`config.mk`:
```
export PLATFORM = ihp-sg13g2
export DESIGN_NAME = time_base_unit
export DESIGN_NICKNAME = d
export VERILOG_FILES = /design/src/rtl/tim_pkg.sv /design/src/rtl/tb_prescaler.sv /design/src/rtl/time_base_unit.sv
export SDC_FILE = /design/constraint.sdc
export NUM_CORES = 1
export LEC_CHECK = 0
export BUFFER_PORTS_ARGS = -buffer_cell sg13g2_buf_2
export CAP_MARGIN = 5
export CORE_ASPECT_RATIO = 0.7
export CORE_MARGIN = 25
export CORE_UTILIZATION = 59
export CTS_CLUSTER_DIAMETER = 80
export DETAILED_ROUTE_END_ITERATION = 8
export PLACE_DENSITY = 0.83
export SYNTH_ARGS = -nofsm -noshare
export SYNTH_HDL_FRONTEND = slang
export SYNTH_SLANG_ARGS = --single-unit
```
`constraint.sdc`:
```
create_clock -name clk_i -period 2.05 [get_ports clk_i]
set_input_delay 0.1025 -clock clk_i [delete_from_list [all_inputs] [get_ports clk_i]]
set_output_delay 0.1025 -clock clk_i [all_outputs]
set_load 0.01 [all_outputs]
```
`src/rtl/tim_pkg.sv`:
```
// Shared definitions for the timer time-base slice.
//   CNT_W_DEFAULT : default width of counter, prescaler and auto-reload values
//   sms_e         : slave-mode select encodings seen on sms_i
package tim_pkg;

    localparam int CNT_W_DEFAULT = 16;

    typedef enum logic [2:0] {
        SMS_INTERNAL = 3'b000,
        SMS_ENC1     = 3'b001,
        SMS_ENC2     = 3'b010,
        SMS_RESET    = 3'b100,
        SMS_GATED    = 3'b101,
        SMS_TRIGGER  = 3'b110,
        SMS_EXTERNAL = 3'b111
    } sms_e;

endpackage

```
`src/rtl/tb_prescaler.sv`:
```
// Time-base prescaler: divides qualified steps by (shadow + 1).
// Ports:
//   clk_i      : clock, rising edge
//   rst_i      : synchronous active-high reset
//   step_i     : qualified step (counter enable AND slave-mode step)
//   update_i   : update event; restarts the divider and loads the shadow
//   psc_i      : prescaler value captured into the shadow on update
//   ck_cnt_o   : one-cycle counter clock-enable, asserted on divider wrap
module tb_prescaler #(
    parameter int W = 16
) (
    input  logic         clk_i,
    input  logic         rst_i,
    input  logic         step_i,
    input  logic         update_i,
    input  logic [W-1:0] psc_i,
    output logic         ck_cnt_o
);

    logic [W-1:0] psc_cnt_q, psc_cnt_d;
    logic [W-1:0] psc_shadow_q, psc_shadow_d;

    // The wrap cycle is the cycle the divider emits its pulse, so a zero
    // shadow yields a pulse on every qualified step.
    assign ck_cnt_o = step_i && (psc_cnt_q == psc_shadow_q);

    always_comb begin
        psc_cnt_d    = psc_cnt_q;
        psc_shadow_d = psc_shadow_q;
        if (update_i) begin
            psc_cnt_d    = '0;
            psc_shadow_d = psc_i;
        end else if (step_i) begin
            psc_cnt_d = ck_cnt_o ? '0 : psc_cnt_q + 1'b1;
        end
    end

    always_ff @(posedge clk_i) begin
        if (rst_i) begin
            psc_cnt_q    <= '0;
            psc_shadow_q <= '0;
        end else begin
            psc_cnt_q    <= psc_cnt_d;
            psc_shadow_q <= psc_shadow_d;
        end
    end

endmodule

```
`src/rtl/time_base_unit.sv`:
```
// Timer time-base unit: prescaled up/down counter with auto-reload,
// one-pulse mode, gated slave mode and update-event generation.
// Ports:
//   clk_i, rst_i                 : clock and synchronous active-high reset
//   step_i                       : prescaler step qualifier
//   sms_i                        : slave mode select (3'b101 gated)
//   sm_reset_i/sm_gate_i/sm_trig_i : slave-mode levels
//   cen_i, dir_i, opm_i, arpe_i, udis_i, urs_i, ug_i : control bits
//   psc_i, arr_i                 : prescaler and auto-reload values
//   uif_clr_i                    : update flag clear pulse
//   cnt_o, uev_o, uif_o, cnt_en_o : counter, update pulse, flag, enable
module time_base_unit
    import tim_pkg::*;
#(
    parameter int CNT_W = CNT_W_DEFAULT
) (
    input  logic             clk_i,
    input  logic             rst_i,
    input  logic             step_i,
    input  logic [2:0]       sms_i,
    input  logic             sm_reset_i,
    input  logic             sm_gate_i,
    input  logic             sm_trig_i,
    input  logic             cen_i,
    input  logic             dir_i,
    input  logic             opm_i,
    input  logic             arpe_i,
    input  logic             udis_i,
    input  logic             urs_i,
    input  logic             ug_i,
    input  logic [CNT_W-1:0] psc_i,
    input  logic [CNT_W-1:0] arr_i,
    input  logic             uif_clr_i,
    output logic [CNT_W-1:0] cnt_o,
    output logic             uev_o,
    output logic             uif_o,
    output logic             cnt_en_o
);

    logic             cen_q, trig_q, smrst_q;
    logic             run_q, run_d;
    logic [CNT_W-1:0] cnt_q, cnt_d;
    logic [CNT_W-1:0] arr_shadow_q, arr_shadow_d;
    logic             uev_q, uev_d;
    logic             uif_q, uif_d;

    logic             cen_rise, cen_fall, trig_rise, smrst_rise;
    logic             sw_update, ck_cnt, ovf, unf, wrap, uif_set;
    logic [CNT_W-1:0] arr_active;

    // Gated mode masks the run flag with the gate level; all other modes
    // count whenever the run flag is set.
    assign cnt_en_o = run_q && ((sms_i == SMS_GATED) ? sm_gate_i : 1'b1);

    tb_prescaler #(.W(CNT_W)) u_prescaler (
        .clk_i    (clk_i),
        .rst_i    (rst_i),
        .step_i   (cnt_en_o && step_i),
        .update_i (uev_d),
        .psc_i    (psc_i),
        .ck_cnt_o (ck_cnt)
    );

    // Edge detection, event decoding and next-state selection. A software
    // or slave-mode reset pre-empts any count in the same cycle, so wraps
    // are only recognised when no such reset is present.
    always_comb begin
        cen_rise   = cen_i && !cen_q;
        cen_fall   = !cen_i && cen_q;
        trig_rise  = sm_trig_i && !trig_q;
        smrst_rise = sm_reset_i && !smrst_q;
        sw_update  = ug_i || smrst_rise;
        arr_active = arpe_i ? arr_shadow_q : arr_i;

        ovf  = ck_cnt && !sw_update && !dir_i && (cnt_q == arr_active);
        unf  = ck_cnt && !sw_update && dir_i && (cnt_q == '0);
        wrap = ovf || unf;

        uev_d   = sw_update || (wrap && !udis_i);
        uif_set = (wrap && !udis_i) || (sw_update && !urs_i);

        cnt_d = cnt_q;
        if (sw_update) begin
            cnt_d = dir_i ? arr_active : '0;
        end else if (ck_cnt) begin
            if (dir_i) begin
                cnt_d = (cnt_q == '0) ? arr_active : cnt_q - 1'b1;
            end else begin
                cnt_d = (cnt_q == arr_active) ? '0 : cnt_q + 1'b1;
            end
        end

        arr_shadow_d = uev_d ? arr_i : arr_shadow_q;

        run_d = run_q;
        if (cen_fall || (opm_i && wrap)) begin
            run_d = 1'b0;
        end
        if (cen_rise || trig_rise) begin
            run_d = 1'b1;
        end

        uif_d = uif_q;
        if (uif_clr_i) begin
            uif_d = 1'b0;
        end
        if (uif_set) begin
            uif_d = 1'b1;
        end
    end

    // State registers; reset overrides every event and never raises uev.
    always_ff @(posedge clk_i) begin
        if (rst_i) begin
            cen_q        <= 1'b0;
            trig_q       <= 1'b0;
            smrst_q      <= 1'b0;
            run_q        <= 1'b0;
            cnt_q        <= '0;
            arr_shadow_q <= '1;
            uev_q        <= 1'b0;
            uif_q        <= 1'b0;
        end else begin
            cen_q        <= cen_i;
            trig_q       <= sm_trig_i;
            smrst_q      <= sm_reset_i;
            run_q        <= run_d;
            cnt_q        <= cnt_d;
            arr_shadow_q <= arr_shadow_d;
            uev_q        <= uev_d;
            uif_q        <= uif_d;
        end
    end

    assign cnt_o = cnt_q;
    assign uev_o = uev_q;
    assign uif_o = uif_q;

endmodule

```
`ihp-sg13g2_excerpts/config.mk`:
```
# Excerpt of ihp-sg13g2/config.mk
# The design's config.mk overrides what is set with ?=.
export DONT_USE_CELLS += \
sg13g2_lgcp_1 \
sg13g2_sighold \
sg13g2_slgcp_1 \
sg13g2_dfrbp_2
export CORE_MARGIN ?= 17.5
export PLACE_DENSITY ?= 0.65
export MIN_ROUTING_LAYER    ?= Metal2
export MAX_ROUTING_LAYER    ?= Metal5
```
`ihp-sg13g2_excerpts/tech.lef`:
```
# Excerpt of ihp-sg13g2/lef/sg13g2_tech.lef
LAYER Metal1
  TYPE ROUTING ;
  DIRECTION HORIZONTAL ;
  PITCH 0.42 ;
  WIDTH 0.16 ;
END Metal1
LAYER Metal2
  TYPE ROUTING ;
  DIRECTION VERTICAL ;
  PITCH 0.48 ;
  WIDTH 0.20 ;
END Metal2
LAYER Metal3
  TYPE ROUTING ;
  DIRECTION HORIZONTAL ;
  PITCH 0.42 ;
  WIDTH 0.20 ;
END Metal3
LAYER Metal4
  TYPE ROUTING ;
  DIRECTION VERTICAL ;
  PITCH 0.48 ;
  WIDTH 0.20 ;
END Metal4
LAYER Metal5
  TYPE ROUTING ;
  DIRECTION HORIZONTAL ;
  PITCH 0.42 ;
  WIDTH 0.20 ;
END Metal5
# Excerpt of ihp-sg13g2/lef/sg13g2_stdcell.lef
SITE CoreSite
  CLASS CORE ;
  SIZE 0.48 BY 3.78 ;
END CoreSite
```
`ihp-sg13g2_excerpts/setRC.tcl`:
```
# Excerpt of ihp-sg13g2/setRC.tcl
# Resistance in kohm and capacitance in pF, per um of wire. Final timing uses extracted values instead.
set_layer_rc -layer Metal2 -resistance 2.53519E-03 -capacitance 1.69121E-04
set_layer_rc -layer Metal3 -resistance 1.54329E-03 -capacitance 1.82832E-04
set_layer_rc -layer Metal4 -resistance 6.31424E-04 -capacitance 1.66454E-04
set_layer_rc -layer Metal5 -resistance 6.84051E-04 -capacitance 8.57431E-05
set_wire_rc -signal -resistance 2.07259E-03 -capacitance 1.73072E-04
set_wire_rc -clock -resistance 2.48603E-03 -capacitance 1.44812E-04
```
`ihp-sg13g2_excerpts/cells.lib`:
```
/* Excerpt of the cell library that the flow read, with its values unchanged. Cells: for some kinds
   of gate, the type with the most total area after synthesis. It also covers part of the worst
   setup path after synthesis. Some of that path's arcs have their delay table, in full. Everything
   else is left out. */
/* ihp-sg13g2/lib/sg13g2_stdcell_typ_1p20V_25C.lib */
library (sg13g2_stdcell_typ_1p20V_25C) {
  delay_model : table_lookup;
  capacitive_load_unit (1,pf);
  leakage_power_unit : "1pW";
  time_unit : "1ns";
  voltage_unit : "1V";
  nom_temperature : 25;
  nom_voltage : 1.2;
  operating_conditions (sg13g2_stdcell_typ_1p20V_25C) {
    process : 1;
    temperature : 25;
    voltage : 1.2;
  }
  lu_table_template (TIMING_DELAY_7x7ds1) {
    variable_1 : input_net_transition;
    variable_2 : total_output_net_capacitance;
  }
  cell (sg13g2_a21oi_1) {
    area : 9.072;
    cell_leakage_power : 114.477;
    pin (Y) {
      direction : "output";
      function : "!((A1*A2)+B1)";
      max_capacitance : 0.3;
    }
    pin (A1) {
      direction : "input";
      capacitance : 0.00301392;
    }
    pin (A2) {
      direction : "input";
      capacitance : 0.00304949;
    }
    pin (B1) {
      direction : "input";
      capacitance : 0.00287829;
    }
  }
  cell (sg13g2_buf_4) {
    area : 14.5152;
    pin (X) {
      direction : "output";
      function : "A";
      max_capacitance : 1.2;
      timing () {
        related_pin : "A";
        timing_sense : positive_unate;
        timing_type : combinational;
        cell_fall (TIMING_DELAY_7x7ds1) {
          index_1 ("0.0186, 0.0966, 0.174, 0.3294, 0.6408, 1.263, 2.5074");
          index_2 ("0.001, 0.0936, 0.156, 0.2592, 0.432, 0.72, 1.2");
          values ( \
            "0.0624446, 0.126646, 0.162059, 0.219971, 0.3164, 0.47678, 0.744084", \
            "0.0998451, 0.165055, 0.200625, 0.258456, 0.354944, 0.515315, 0.782426", \
            "0.124525, 0.191821, 0.227359, 0.285247, 0.381483, 0.541902, 0.809068", \
            "0.159644, 0.231784, 0.267445, 0.325087, 0.421314, 0.581694, 0.848629", \
            "0.206049, 0.287523, 0.324136, 0.381138, 0.476863, 0.636349, 0.903047", \
            "0.260422, 0.356317, 0.393672, 0.451581, 0.546171, 0.704788, 0.970741", \
            "0.316414, 0.433542, 0.476436, 0.536923, 0.632485, 0.792146, 1.05667" \
          );
        }
      }
    }
    pin (A) {
      direction : "input";
      capacitance : 0.00370215;
    }
  }
  cell (sg13g2_dfrbpq_1) {
    area : 48.9888;
    cell_leakage_power : 510.516;
    pin (Q) {
      direction : "output";
      function : "IQ";
      max_capacitance : 0.3;
    }
    pin (CLK) {
      direction : "input";
      capacitance : 0.00276968;
    }
    pin (D) {
      direction : "input";
      capacitance : 0.00141962;
    }
    pin (RESET_B) {
      direction : "input";
      capacitance : 0.00508666;
    }
    ff (IQ,IQN) {
      clear : "RESET_B'";
      clocked_on : "CLK";
      next_state : "D";
    }
  }
  cell (sg13g2_mux2_1) {
    area : 18.144;
    cell_leakage_power : 246.339;
    pin (X) {
      direction : "output";
      function : "(!S*A0)+(S*A1)";
      max_capacitance : 0.3;
    }
    pin (A0) {
      direction : "input";
      capacitance : 0.00278055;
    }
    pin (A1) {
      direction : "input";
      capacitance : 0.00288461;
    }
    pin (S) {
      direction : "input";
      capacitance : 0.00505031;
    }
  }
  cell (sg13g2_nand4_1) {
    area : 10.8864;
    pin (Y) {
      direction : "output";
      function : "!(A*B*C*D)";
      max_capacitance : 0.3;
      timing () {
        related_pin : "A";
        timing_sense : negative_unate;
        timing_type : combinational;
        cell_fall (TIMING_DELAY_7x7ds1) {
          index_1 ("0.0186, 0.0966, 0.174, 0.3294, 0.6408, 1.263, 2.5074");
          index_2 ("0.001, 0.0234, 0.039, 0.0648, 0.108, 0.18, 0.3");
          values ( \
            "0.0571422, 0.23621, 0.358715, 0.560983, 0.899797, 1.46363, 2.40448", \
            "0.0832838, 0.269501, 0.392465, 0.595222, 0.934148, 1.49842, 2.43911", \
            "0.101703, 0.302745, 0.426483, 0.629321, 0.968394, 1.53301, 2.47339", \
            "0.128065, 0.362824, 0.492718, 0.69756, 1.03638, 1.60097, 2.54196", \
            "0.166688, 0.458366, 0.607765, 0.829731, 1.17673, 1.74079, 2.68016", \
            "0.222943, 0.598115, 0.783269, 1.04512, 1.43144, 2.02012, 2.9652", \
            "0.306275, 0.798252, 1.03454, 1.36326, 1.83016, 2.50546, 3.51282" \
          );
        }
      }
    }
    pin (A) {
      direction : "input";
      capacitance : 0.00287103;
    }
    pin (B) {
      direction : "input";
      capacitance : 0.00301034;
    }
    pin (C) {
      direction : "input";
      capacitance : 0.00302907;
    }
    pin (D) {
      direction : "input";
      capacitance : 0.00299934;
    }
  }
  cell (sg13g2_nor3_1) {
    area : 9.072;
    pin (Y) {
      direction : "output";
      function : "!(A+B+C)";
      max_capacitance : 0.3;
      timing () {
        related_pin : "C";
        timing_sense : negative_unate;
        timing_type : combinational;
        cell_rise (TIMING_DELAY_7x7ds1) {
          index_1 ("0.0186, 0.0966, 0.174, 0.3294, 0.6408, 1.263, 2.5074");
          index_2 ("0.001, 0.0234, 0.039, 0.0648, 0.108, 0.18, 0.3");
          values ( \
            "0.05497, 0.255903, 0.392517, 0.618077, 0.995398, 1.62475, 2.67217", \
            "0.079928, 0.28532, 0.42247, 0.648649, 1.02742, 1.6559, 2.70405", \
            "0.0963977, 0.315647, 0.452484, 0.678887, 1.0568, 1.68655, 2.73439", \
            "0.11943, 0.375461, 0.516709, 0.74326, 1.12112, 1.75048, 2.79877", \
            "0.152682, 0.473243, 0.633798, 0.873176, 1.25466, 1.88333, 2.93113", \
            "0.200094, 0.611651, 0.809913, 1.09075, 1.50509, 2.14683, 3.19143", \
            "0.268871, 0.802406, 1.05985, 1.41127, 1.91209, 2.6306, 3.7215" \
          );
        }
      }
    }
    pin (A) {
      direction : "input";
      capacitance : 0.00301098;
    }
    pin (B) {
      direction : "input";
      capacitance : 0.00302226;
    }
    pin (C) {
      direction : "input";
      capacitance : 0.00289876;
    }
  }
  cell (sg13g2_xnor2_1) {
    area : 14.5152;
    cell_leakage_power : 194.767;
    pin (Y) {
      direction : "output";
      function : "!(A^B)";
      max_capacitance : 0.3;
    }
    pin (A) {
      direction : "input";
      capacitance : 0.00562179;
    }
    pin (B) {
      direction : "input";
      capacitance : 0.00508831;
    }
  }
}
```
==> Cells and area after synthesis, for the excerpt's cell types <==
{ "synth_cells_by_type": {"columns": ["cell", "n", "area_um2"], "rows": [
  ["dfrbpq_1", 70, 3429.2],
  ["mux2_1", 32, 580.6],
  ["a21oi_1", 48, 435.5],
  ["xnor2_1", 26, 377.4],
  ["nor3_1", 21, 190.5],
  ["nand4_1", 15, 163.3],
  ["buf_4", 6, 87.1],
  ["other types (26)", 366, 3516.2],
  ["total", 584, 8779.8]
]} }

==> Slew, load and delay along the worst setup path after synthesis <==
OpenSTA, ideal clock, no wires.
{ "synth_launch": {"kind": "flip-flop to flip-flop", "launch_clk_at_ns": 0.0000} }
{ "synth_arcs": {"columns": ["cell", "pins", "edge_in_out", "input_slew_ns", "fanout", "load_pF", "cell_delay_ns"], "rows": [
  ["dfrbpq_1", "CLK to Q", "rise to fall", 0.0000, 2, 0.0184, 0.1879],
  ["buf_8", "A to X", "fall to fall", 0.0644, 10, 0.0369, 0.0976],
  ["nor4_2", "B to Y", "fall to rise", 0.0307, 6, 0.0192, 0.2196],
  ["nand4_1", "A to Y", "rise to fall", 0.2215, 1, 0.0026, 0.1246],
  ["buf_2", "A to X", "fall to fall", 0.0986, 5, 0.0165, 0.1192],
  ["nand3b_1", "A_N to Y", "fall to fall", 0.0404, 1, 0.0036, 0.1006],
  ["buf_4", "A to X", "fall to fall", 0.0625, 9, 0.0276, 0.1021],
  ["nor3_1", "C to Y", "fall to rise", 0.0370, 1, 0.0029, 0.0781],
  ["a221oi_1", "B1 to Y", "rise to fall", 0.0790, 1, 0.0036, 0.0819],
  ["buf_4", "A to X", "fall to fall", 0.1078, 6, 0.0330, 0.1260],
  ["buf_8", "A to X", "fall to fall", 0.0422, 10, 0.0500, 0.0916],
  ["mux2_1", "S to X", "fall to fall", 0.0348, 1, 0.0022, 0.1182],
  ["or2_1", "B to X", "fall to fall", 0.0333, 1, 0.0014, 0.0933]
]} }
{ "synth_path_end": {"arrival_ns": 1.5410, "required_ns": 1.9308, "slack_ns": 0.3897} }

==> summary.txt <==
Detailed routing
  • Vias per cell: 6.230
  • Detailed-route via count: 4791
  • Routed Antenna Nets: 0
  • 1st-pass router iterations: 5
  • Initial DRC Count: 605
  • DRT Wirelength: 21010 um
  • DRC errors left: 0
  • Post-DR wirelength/cell: 27.33 um

GRT
  • Number of global-route vias before repair: ~4800
  • Initial antenna violation count: 0
  • Global-route wire length before repair: around 32000 um
  • Largest net degree at the start of global routing: 17
  • Global Route Usage Sum: roughly a tenth
  • GRT overflow: 0

Status
  • Status: finished with violations
  • Failing checks: fanout limit

Place
  • Number of port buffers: 67
  • Place WS: just under 0.05 ns
  • DP Wirelength: 15840 um
  • Final GP Congestion: 0.5159

Clock network
  • Clock transition at the registers of the reported paths: 0.03 ns
  • H-tree levels: 4
  • CTS tree: built
  • CTS Sinks: 70
  • Inserted Clock Buffers: 17
  • Max Buffers Root-to-Sink: 2
  • Worst-Skew Late Latency: just under 0.3 ns
  • Root buffer cell: buf_8

Cells and area
  • Sequential Area: 3429 um2
  • Footprint of the multi-input gates: roughly 4700 um2
  • Nets: approximately 800
  • Area growth syn-to-layout: 24.41%
  • Antenna diodes: 0
  • Fraction of final layout cells with drive strength greater than 1: 13.00%
  • Fillers: 597

Floorplanning
  • Initial Util: 61.63%
  • I/O Pins: 68
  • Placeable Area: 14250 um2
  • Well Taps: 0
  • Die W: 195.8 um
  • Rows: 26
  • Die Ht: around 150 um
  • Die ar.: 29770 um2

Critical path
  • Critical path's slowest cell: dfrbpq_1
  • Crit-path cells: xor2_1 -> nor4_2 -> nand4_1 -> buf_2 -> nor2_1 -> a221oi_1 -> buf_1 -> buf_1 -> nand2b_1 -> a21oi_1
  • Crit path kind: register to register
  • Max incr delay on CP: 0.27 ns
  • Startpoint Class: register
  • Critical Path RT: 2.21 ns
  • Worst Setup End Kind: register
  • Critical Path Most Common Cell: buf_1
  • Critical path arrival: 2.03 ns
  • Critical Path Fanout Max: 7

Timing
  • Max-slew headroom: a little over four fifths
  • Fin. Hold Viols: 0
  • Tightest Pin Transition: approximately 0.38 ns
  • Final worst path period share: approximately 91%
  • Post-Route Skew: 0.004466 ns
  • Setup_tns: 0 ns
  • RSZ-0062 raised after global routing: false
  • Setup violations, final: 0
  • Pins Over Slew Limit: 0
  • Highest Clock Rate: about 540 MHz
  • Worst setup margin: approximately 0.19 ns
  • Fin crit period: 1.863 ns
  • Min Hold Slack: 0.02367 ns
  • Max-fanout violation count: 1

Synthesis
  • Top-area cell type share of the netlist area: 39.06%
  • Top post-synthesis cells by area: dfrbpq_1, mux2_1, a21oi_1
  • Top-count cell post-synth: dfrbpq_1
  • Ys flop type: dfrbpq_1
  • Synthesized flop and latch total: 70
  • Top cell type by total area after synthesis: dfrbpq_1
  • Post-Syn Area: 8780 um2
  • Register area share after synthesis: 39.06%
  • Synth cell count leaders: dfrbpq_1, a21oi_1, nor2_1, nand2_1, buf_1
  • Yosys warnings: 1
  • Synthesized area per cell: 15.03 um2
  • Synth cell types: 33
  • Syn Inst Count: 584

Pwr
  • Sw Share: 20.23%
  • Net Switching: 0.8432 mW
  • Worst VDD drop: a little over 0.008 V
  • Clock power share: 40.5%
  • Reg power frac: 46.8%
  • LEAKAGE: 287.4 nW
  • Gate power share: 12.7%
  • PwrDens: 381.6 nW/um2
  • Int Pwr: around 3.3 mW

Hold path
  • Hold Path Class: input pin to register

Flow run
  • Max-cap violations: 0
area by class of cell:
class                      count  share of cell area (%)
sequential                    70                   31.40
tie                           70                   4.651
timing repair buffer         145                   12.61
inverter                      24                   1.196
clock buffer                  17                   6.860
multi-input combinational    433                   42.79
clock inverter                10                  0.4983
logic make-up (layout without fill, tap and decap cells):
family / after synthesis / after routing / share of synthesized area [%]
other: 1 / 70 / 0.08266
AND/OR/NAND/NOR: 247 / 247 / 25.75
flip-flops: 70 / 70 / 39.06
XOR/XNOR: 49 / 49 / 8.101
buffers and inverters: 80 / 196 / 7.750
multiplexers: 33 / 33 / 6.840
AO/OA/AOI/OAI: 104 / 104 / 12.42
worst paths after layout:
check,endpoint,cells after the start,startpoint,slack (ns)
worst min register to register,u_prescaler.psc_shadow_q[1]$_SDFFE_PP0P_,2,u_prescaler.psc_shadow_q[1]$_SDFFE_PP0P_,0.31
worst max-delay path,u_prescaler.psc_shadow_q[8]$_SDFFE_PP0P_,10,u_prescaler.psc_cnt_q[2]$_SDFFE_PP0P_,0.19
worst min-delay path,u_prescaler.psc_shadow_q[0]$_SDFFE_PP0P_,3,psc_i[0],0.02
worst max register to register,u_prescaler.psc_shadow_q[8]$_SDFFE_PP0P_,10,u_prescaler.psc_cnt_q[2]$_SDFFE_PP0P_,0.19
cells in the final DEF, fill, tap and decap left out, types with 26 or more instances in the layout:
master and count:
a21oi_1 48, buf_1 50, buf_2 73, dfrbpq_1 70
inv_1 34, mux2_1 32, nand2_1 38, nand2b_1 26
nor2_1 40, o21ai_1 27, or2_1 26, tiehi 70
xnor2_1 26
state kept, by name (all words and copies together) (netlist names), 16 cells and up:
signal	flops
arr_shadow_q	16
cnt_o	16
u_prescaler.psc_cnt_q	16
u_prescaler.psc_shadow_q	16
power by group through the flow:
stage / Combinational, mW / Sequential (mW) / Clock, mW
finish: 0.529 / 1.95 / 1.69
global route: 0.579 / 1.96 / 1.77
CTS: 0.512 / 1.95 / 1.70
detailed placement: 0.486 / 1.96 / 0
global placement: 0.470 / 1.96 / 0
floorplan: 0.366 / 1.94 / 0
metal layers:
metal / wire (um) / GRT usage (%) / up-vias
Metal5: 64 / 0 / -
Metal3: 10140 / 16.39 / 229
Metal4: 1020 / 0.1171 / 8
Metal1: - / - / 2363
Metal2: 9788 / 21.74 / 2191
critical path, delay by kind of cell (launching register included):
kind / cells / cell delay, ns
AOI/OAI and AO/OA: 2 / 0.24
and+or+nand+nor: 4 / 0.64
buffers and inverters: 3 / 0.44
xor gates and xnor gates: 1 / 0.16
DFF: 1 / 0.27
metrics by stage:
step	total power, mW	utilization, %	area, um2	std cells
final	4.168	76.67	10920	769
after global routing	4.309	76.67	10920	769
after CTS	4.166	76.53	10900	768
after detailed placement	2.451	68.82	9805	723
after global placement	2.432	68.82	9805	723
after floorplan	2.308	-	9281	653
timing repair:
action / 4_1_cts / 5_1_grt
endpoints found under the setup margin: 0 / 39
resized for setup: 0 / 1
hold buffers: 18 / 0
setup buffers: 0 / 1
hold endpoints to repair: 18 / 0
Power figures use the tool's default switching activity.
